[config.mk]
export PLATFORM = asap7
export DESIGN_NAME = toggle_activity_monitor
export DESIGN_NICKNAME = d
export VERILOG_FILES = /design/src/rtl/toggle_activity_monitor.sv
export SDC_FILE = /design/constraint.sdc
export NUM_CORES = 1
export LEC_CHECK = 0
export ABC_AREA = 1
export CAP_MARGIN = 5
export CORE_AREA = 3 3 18.1 18.3
export CORNER = BC
export DETAILED_ROUTE_END_ITERATION = 8
export DIE_AREA = 0 0 21.1 21.3
export DONT_BUFFER_PORTS = 1
export PLACE_DENSITY = 0.73
export SLEW_MARGIN = 5
export SYNTH_ARGS = -nofsm -noshare
export SYNTH_HDL_FRONTEND = slang
export SYNTH_SLANG_ARGS = --single-unit
[constraint.sdc]
# times in ps, capacitances in fF
create_clock -name clk -period 376 [get_ports clk]
set_clock_uncertainty 20 [all_clocks]
set_input_delay 37.6 -clock clk [delete_from_list [all_inputs] [get_ports clk]]
set_output_delay 37.6 -clock clk [all_outputs]
set_load 0.5 [all_outputs]
[src/rtl/toggle_activity_monitor.sv]
// rtl/toggle_activity_monitor.sv - per-signal and total 0<->1 transition counter over a programmable window
module toggle_activity_monitor #(
    parameter int NUM_SIG = 5,
    parameter int CNT_W   = 16,
    parameter int TOT_W   = 19,
    parameter int WIN_W   = 16
) (
    input  logic               clk,
    input  logic               rst,
    input  logic               start,
    input  logic [WIN_W-1:0]   win_len,
    input  logic [NUM_SIG-1:0] sig_in,
    input  logic [2:0]         sel,
    output logic               busy,
    output logic               done,
    output logic [CNT_W-1:0]   cnt_out,
    output logic [TOT_W-1:0]   total_out,
    output logic               overflow
);

    typedef enum logic [1:0] {IDLE, PRIME, MEASURE, FINISH} state_t;

    localparam logic [CNT_W-1:0] CNT_ONE = CNT_W'(1);
    localparam logic [WIN_W-1:0] REM_ONE = WIN_W'(1);

    state_t             state_q, state_d;
    logic [CNT_W-1:0]   count_q [NUM_SIG];
    logic [CNT_W-1:0]   count_d [NUM_SIG];
    logic [TOT_W-1:0]   total_q, total_d;
    logic [NUM_SIG-1:0] prev_q, prev_d;
    logic [WIN_W-1:0]   rem_q, rem_d;
    logic               ovf_q, ovf_d;

    logic [NUM_SIG-1:0] diff;
    logic [TOT_W:0]     pop;
    logic [TOT_W:0]     tot_sum;

    always_ff @(posedge clk) begin
        if (rst) begin
            state_q <= IDLE;
            for (int i = 0; i < NUM_SIG; i++) count_q[i] <= '0;
            total_q <= '0;
            prev_q  <= '0;
            rem_q   <= '0;
            ovf_q   <= 1'b0;
        end else begin
            state_q <= state_d;
            for (int i = 0; i < NUM_SIG; i++) count_q[i] <= count_d[i];
            total_q <= total_d;
            prev_q  <= prev_d;
            rem_q   <= rem_d;
            ovf_q   <= ovf_d;
        end
    end

    always_comb begin
        state_d = state_q;
        case (state_q)
            IDLE:    if (start) state_d = PRIME;
            PRIME:   state_d = (rem_q != '0) ? MEASURE : FINISH;
            MEASURE: if (rem_q == REM_ONE) state_d = FINISH;
            FINISH:  state_d = IDLE;
            default: state_d = IDLE;
        endcase
    end

    always_comb begin
        busy = (state_q == PRIME) || (state_q == MEASURE);
        done = (state_q == FINISH);
    end

    // Sum in one extra bit so a carry out of TOT_W marks a clipped add.
    always_comb begin
        diff = sig_in ^ prev_q;
        pop  = '0;
        for (int i = 0; i < NUM_SIG; i++) pop = pop + {{TOT_W{1'b0}}, diff[i]};
        tot_sum = {1'b0, total_q} + pop;
    end

    always_comb begin
        for (int i = 0; i < NUM_SIG; i++) count_d[i] = count_q[i];
        total_d = total_q;
        prev_d  = prev_q;
        rem_d   = rem_q;
        ovf_d   = ovf_q;
        case (state_q)
            IDLE: begin
                if (start) begin
                    for (int i = 0; i < NUM_SIG; i++) count_d[i] = '0;
                    total_d = '0;
                    ovf_d   = 1'b0;
                    rem_d   = win_len;
                end
            end
            PRIME: prev_d = sig_in;
            MEASURE: begin
                for (int i = 0; i < NUM_SIG; i++) begin
                    if (diff[i]) begin
                        if (count_q[i] == '1) ovf_d = 1'b1;
                        else count_d[i] = count_q[i] + CNT_ONE;
                    end
                end
                if (tot_sum[TOT_W]) begin
                    total_d = '1;
                    ovf_d   = 1'b1;
                end else begin
                    total_d = tot_sum[TOT_W-1:0];
                end
                prev_d = sig_in;
                rem_d  = rem_q - REM_ONE;
            end
            default: ;
        endcase
    end

    always_comb begin
        cnt_out = '0;
        for (int i = 0; i < NUM_SIG; i++) begin
            if (sel == 3'(i)) cnt_out = count_q[i];
        end
    end

    assign total_out = total_q;
    assign overflow  = ovf_q;

endmodule

==> results.rst <==
.. list-table::
   :header-rows: 1

   * - Metric
     - Value
   * - Result of the run
     - finished clean
   * - Number of gates resized after cts
     - 0
   * - Final critical delay including setup and external delays
     - 365.2 ps
   * - Max-cap check violation count
     - 0
   * - Syn Std Cell Area
     - 118.2 sq um
   * - Core area
     - 223.7 sq um
   * - Share of cells above drive strength 1
     - 0.2738
   * - Fraction of synthesis flops using an asynchronous set or reset pin
     - 0
   * - Final layout net count
     - 1,087
   * - Worst Hold Slack
     - 3.066 ps
   * - Post-place setup slack
     - 8.305 ps
   * - Longest individual stage delay on the worst path
     - 46 ps
   * - Highest achievable clock rate
     - 2738 MHz
   * - First-pass GRT wire length
     - 4020 microns
   * - Routed length per placed instance
     - 2.181 microns
   * - Cell count after synthesis
     - 1,000
   * - Wirelength, routed
     - 2574 microns
   * - Pins Over Slew Limit
     - 0
   * - First-pass iteration count of the detailed router
     - 6
   * - M2 wire length
     - 1003 microns
   * - Proportion of power drawn by flip-flops and latches
     - 0.336
   * - Initial DRC Count
     - 155
   * - Most area-hungry cell type in the Yosys netlist
     - DFFHQNx1_ASAP7_75t_R
   * - Count of unique library cells instantiated by Yosys
     - 40
   * - Number of cells in the design after placement
     - 1,078
   * - Die span in y
     - 21.30 microns
   * - Switching power
     - 574.8 uW
   * - Number of cells on the worst reg-to-reg path
     - 13
   * - Diode insertion count for antenna repair
     - 0
   * - Maximum number of pins on one net before global-route repair
     - 48
   * - Slack of the worst reg-to-reg path
     - 11 ps
   * - Clock network power share
     - 0.367
   * - Cell Count, Final, Fillers Out
     - 1,180
   * - Number of global-route vias before repair
     - 7,740
   * - Post-route fraction of the period consumed by the critical path
     - 0.9714
   * - Sinks on Clock Net
     - 123
   * - WHS Path Cells
     - 6
   * - Startpoint of the worst register-to-register path
     - prev_q[0]
   * - Insertion delay to the later sink of the worst-skew pair
     - 63 ps
   * - Final hold viol count
     - 0
   * - Floorplan die area
     - 449.4 sq um
   * - Post-Synthesis Net Count
     - 1,030
   * - Synth top area cells
     - DFFHQNx1_ASAP7_75t_R, AO21x1_ASAP7_75t_R, NOR2x1_ASAP7_75t_R, AOI21x1_ASAP7_75t_R, NAND2x1_ASAP7_75t_R
   * - Data required, critical path
     - 405 ps
   * - Critical Setup Path Class
     - flip-flop to flip-flop
   * - CP Data Arrival Time
     - 395 ps
   * - Vias per inst
     - 7.314
   * - Post-synthesis sequential element count
     - 123
   * - Total power after layout
     - 1727 uW
   * - Weighted congestion reported at the end of routability-driven placement
     - 0.5490
   * - Part of the total power dissipated in combinational logic
     - 0.296
   * - CP Launch Point
     - prev_q[0]
   * - Number of design rule violations left after detail routing
     - 0
   * - H-tree depth
     - 4
   * - Top cells by count, synth
     - INVx1_ASAP7_75t_R, DFFHQNx1_ASAP7_75t_R, AO21x1_ASAP7_75t_R, NOR2x1_ASAP7_75t_R, NAND2x1_ASAP7_75t_R
   * - Worst Setup EP
     - total_out[16]
   * - Num rows
     - 55
   * - Wire length on M4
     - 238 microns
   * - Clk pin slew, worst setup/hold paths
     - 12 ps
   * - Master cell of the clock root buffer
     - BUFx4_ASAP7_75t_R
   * - Layout Area Growth over Synthesis
     - 9.821%
   * - Clock buffer depth
     - 2
   * - Synth warnings
     - 2
   * - Post-DP HPWL
     - 1829 microns
   * - Horizontal die dimension
     - 21.10 microns
   * - Relative slew slack
     - 0.2321
   * - Total power per unit cell area
     - 13,310 nW/um^2
   * - Total number of vias
     - 8,630
   * - Most common cell in the netlist
     - INVx1_ASAP7_75t_R
   * - Mapped Avg Cell Area
     - 0.1182 sq um
   * - Top Ports
     - 65
   * - Switching fraction of total power
     - 0.3329
   * - Clock tree from TritonCTS
     - built
   * - Largest fanout on the critical path
     - 7
   * - Setup repair after global routing missed its margin
     - yes
   * - Internal cell power
     - 1152 uW
   * - Number of endpoints failing setup at the final stage
     - 0
   * - Terminus of the critical flop-to-flop path
     - total_out[16]
   * - Total leakage power
     - 0.08244 uW
   * - Sequential cell area fraction in the yosys report
     - 0.3035
   * - GR Overflow Total
     - 0
   * - Final Worst Setup Slack
     - 10.77 ps
   * - Startpoint Class
     - flip-flop
   * - All-Layer GR Usage
     - 0.06764
   * - Slowest stage cell, crit path
     - FAx1_ASAP7_75t_R
   * - Maximum vdd ir drop
     - 4187 uV
   * - CP cell instances
     - XNOR2x2 > FAx1 > INVx1 > FAx1 > NOR2x1 > AOI21x1 > OAI21x1 > BUFx3 > AND3x1 > AO21x1 > NAND2x1 > AO21x1 > AOI21x1
   * - Worst Max-Slew Pin Slew
     - 245.7 ps
   * - Initial standard-cell utilization of the core
     - 0.5282
   * - Hold/Removal Path Class
     - primary input to flip-flop
   * - Share of Yosys cell area claimed by the top area cell type
     - 0.3035
   * - WL M3
     - 1253 microns
   * - Number of buffers created by CTS
     - 17
   * - Crit path capture type
     - flip-flop
   * - Number of I/O port buffers
     - 0
   * - Top FF cell, synth
     - DFFHQNx1_ASAP7_75t_R
   * - Count of antenna-violating nets left after detailed routing
     - 0
## logic make-up (layout without fill, tap and decap cells)
logic type                 after synthesis  count (layout)  synth area share
adders and majority gates                3               3          0.005182
xor gates and xnor gates                30              30           0.04072
buffers and inverters                  195             265           0.09019
and+or+nand+nor                        338             338            0.2806
AOI/OAI and AO/OA                      311             311            0.2798
DFF                                    123             123            0.3035
## power groups by stage
stage	Combinational [uW]	Clock (uW)	Sequential, uW
floorplan	444	0	593
global placement	459	0	596
detailed placement	459	0	596
CTS	502	637	581
global route	533	654	583
finish	511	635	581
## how the worst min path moves through the flow
stage	slack, ps	endpoint	start
after floorplan	17	count_q[0][66]	count_q[0][66]
after global placement	19	count_q[0][66]	count_q[0][66]
after detailed placement	20	count_q[0][67]	count_q[0][67]
after CTS	0.9	rem_q[5]	win_len[5]
after global routing	0.8	total_out[0]	sig_in[1]
final	3	rem_q[10]	win_len[10]
## sequential cells by signal, summed over array words and instances (netlist names)
signal and cells:
overflow 1, rem_q 16, total_out 19, count_q 80, prev_q 5, state_q 2
## worst max-delay path: cells and delay by family (launching register included)
family / cells / cell delay [ps]
compound gates: 5 / 73
xor+xnor: 1 / 33
fa+ha+maj: 2 / 89
buf+inv: 2 / 37
flops: 1 / 42
simple gates: 3 / 57
## placed cells by master, fill, tap and decap left out, types with 49 or more instances in the layout
cell / n
NOR2x1_ASAP7_75t_R: 87
AO21x1_ASAP7_75t_R: 118
AOI21x1_ASAP7_75t_R: 62
BUFx2_ASAP7_75t_R: 69
INVx1_ASAP7_75t_R: 139
OA21x2_ASAP7_75t_R: 54
AND2x2_ASAP7_75t_R: 49
DFFHQNx1_ASAP7_75t_R: 123
NAND2x1_ASAP7_75t_R: 81
AND3x1_ASAP7_75t_R: 50
## metrics by stage
| step | util | setup TNS (ps) | cell area [sq um] |
|---|---|---|---|
| after floorplan | - | 0 | 118.2 |
| after global placement | 0.5309 | 0 | 118.8 |
| after detailed placement | 0.5309 | 0 | 118.8 |
| after CTS | 0.5793 | 0 | 129.6 |
| after global routing | 0.5801 | -4.748 | 129.8 |
| final | 0.5801 | 0 | 129.8 |
## per-layer routing
layer / vias up / global-route usage / part of all wire
M6: 0 / 0 / 0
M7: - / 0 / 0
M3: 451 / 0.1362 / 0.49
M5: 0 / 0.01651 / 0.030
M2: 4684 / 0.1537 / 0.39
M1: 3426 / - / -
M4: 69 / 0.02066 / 0.092
## repair_timing
action                                  in CTS  in global routing
hold buffers                                68                  1
endpoints found under the setup margin       0                  5
hold endpoints to repair                    56                  1
setup buffers                                0                  1
## final cells by class
class | count | area [sq um]
clock buffer | 23 | 5.059
sequential | 123 | 35.87
timing repair buffer | 80 | 5.992
inverter | 153 | 7.173
fill | 1220 | 93.95
multi-input combinational | 682 | 71.65
tap | 110 | 3.208
clock inverter | 9 | 0.8311
No activity file was read; power rests on OpenSTA's default activity.
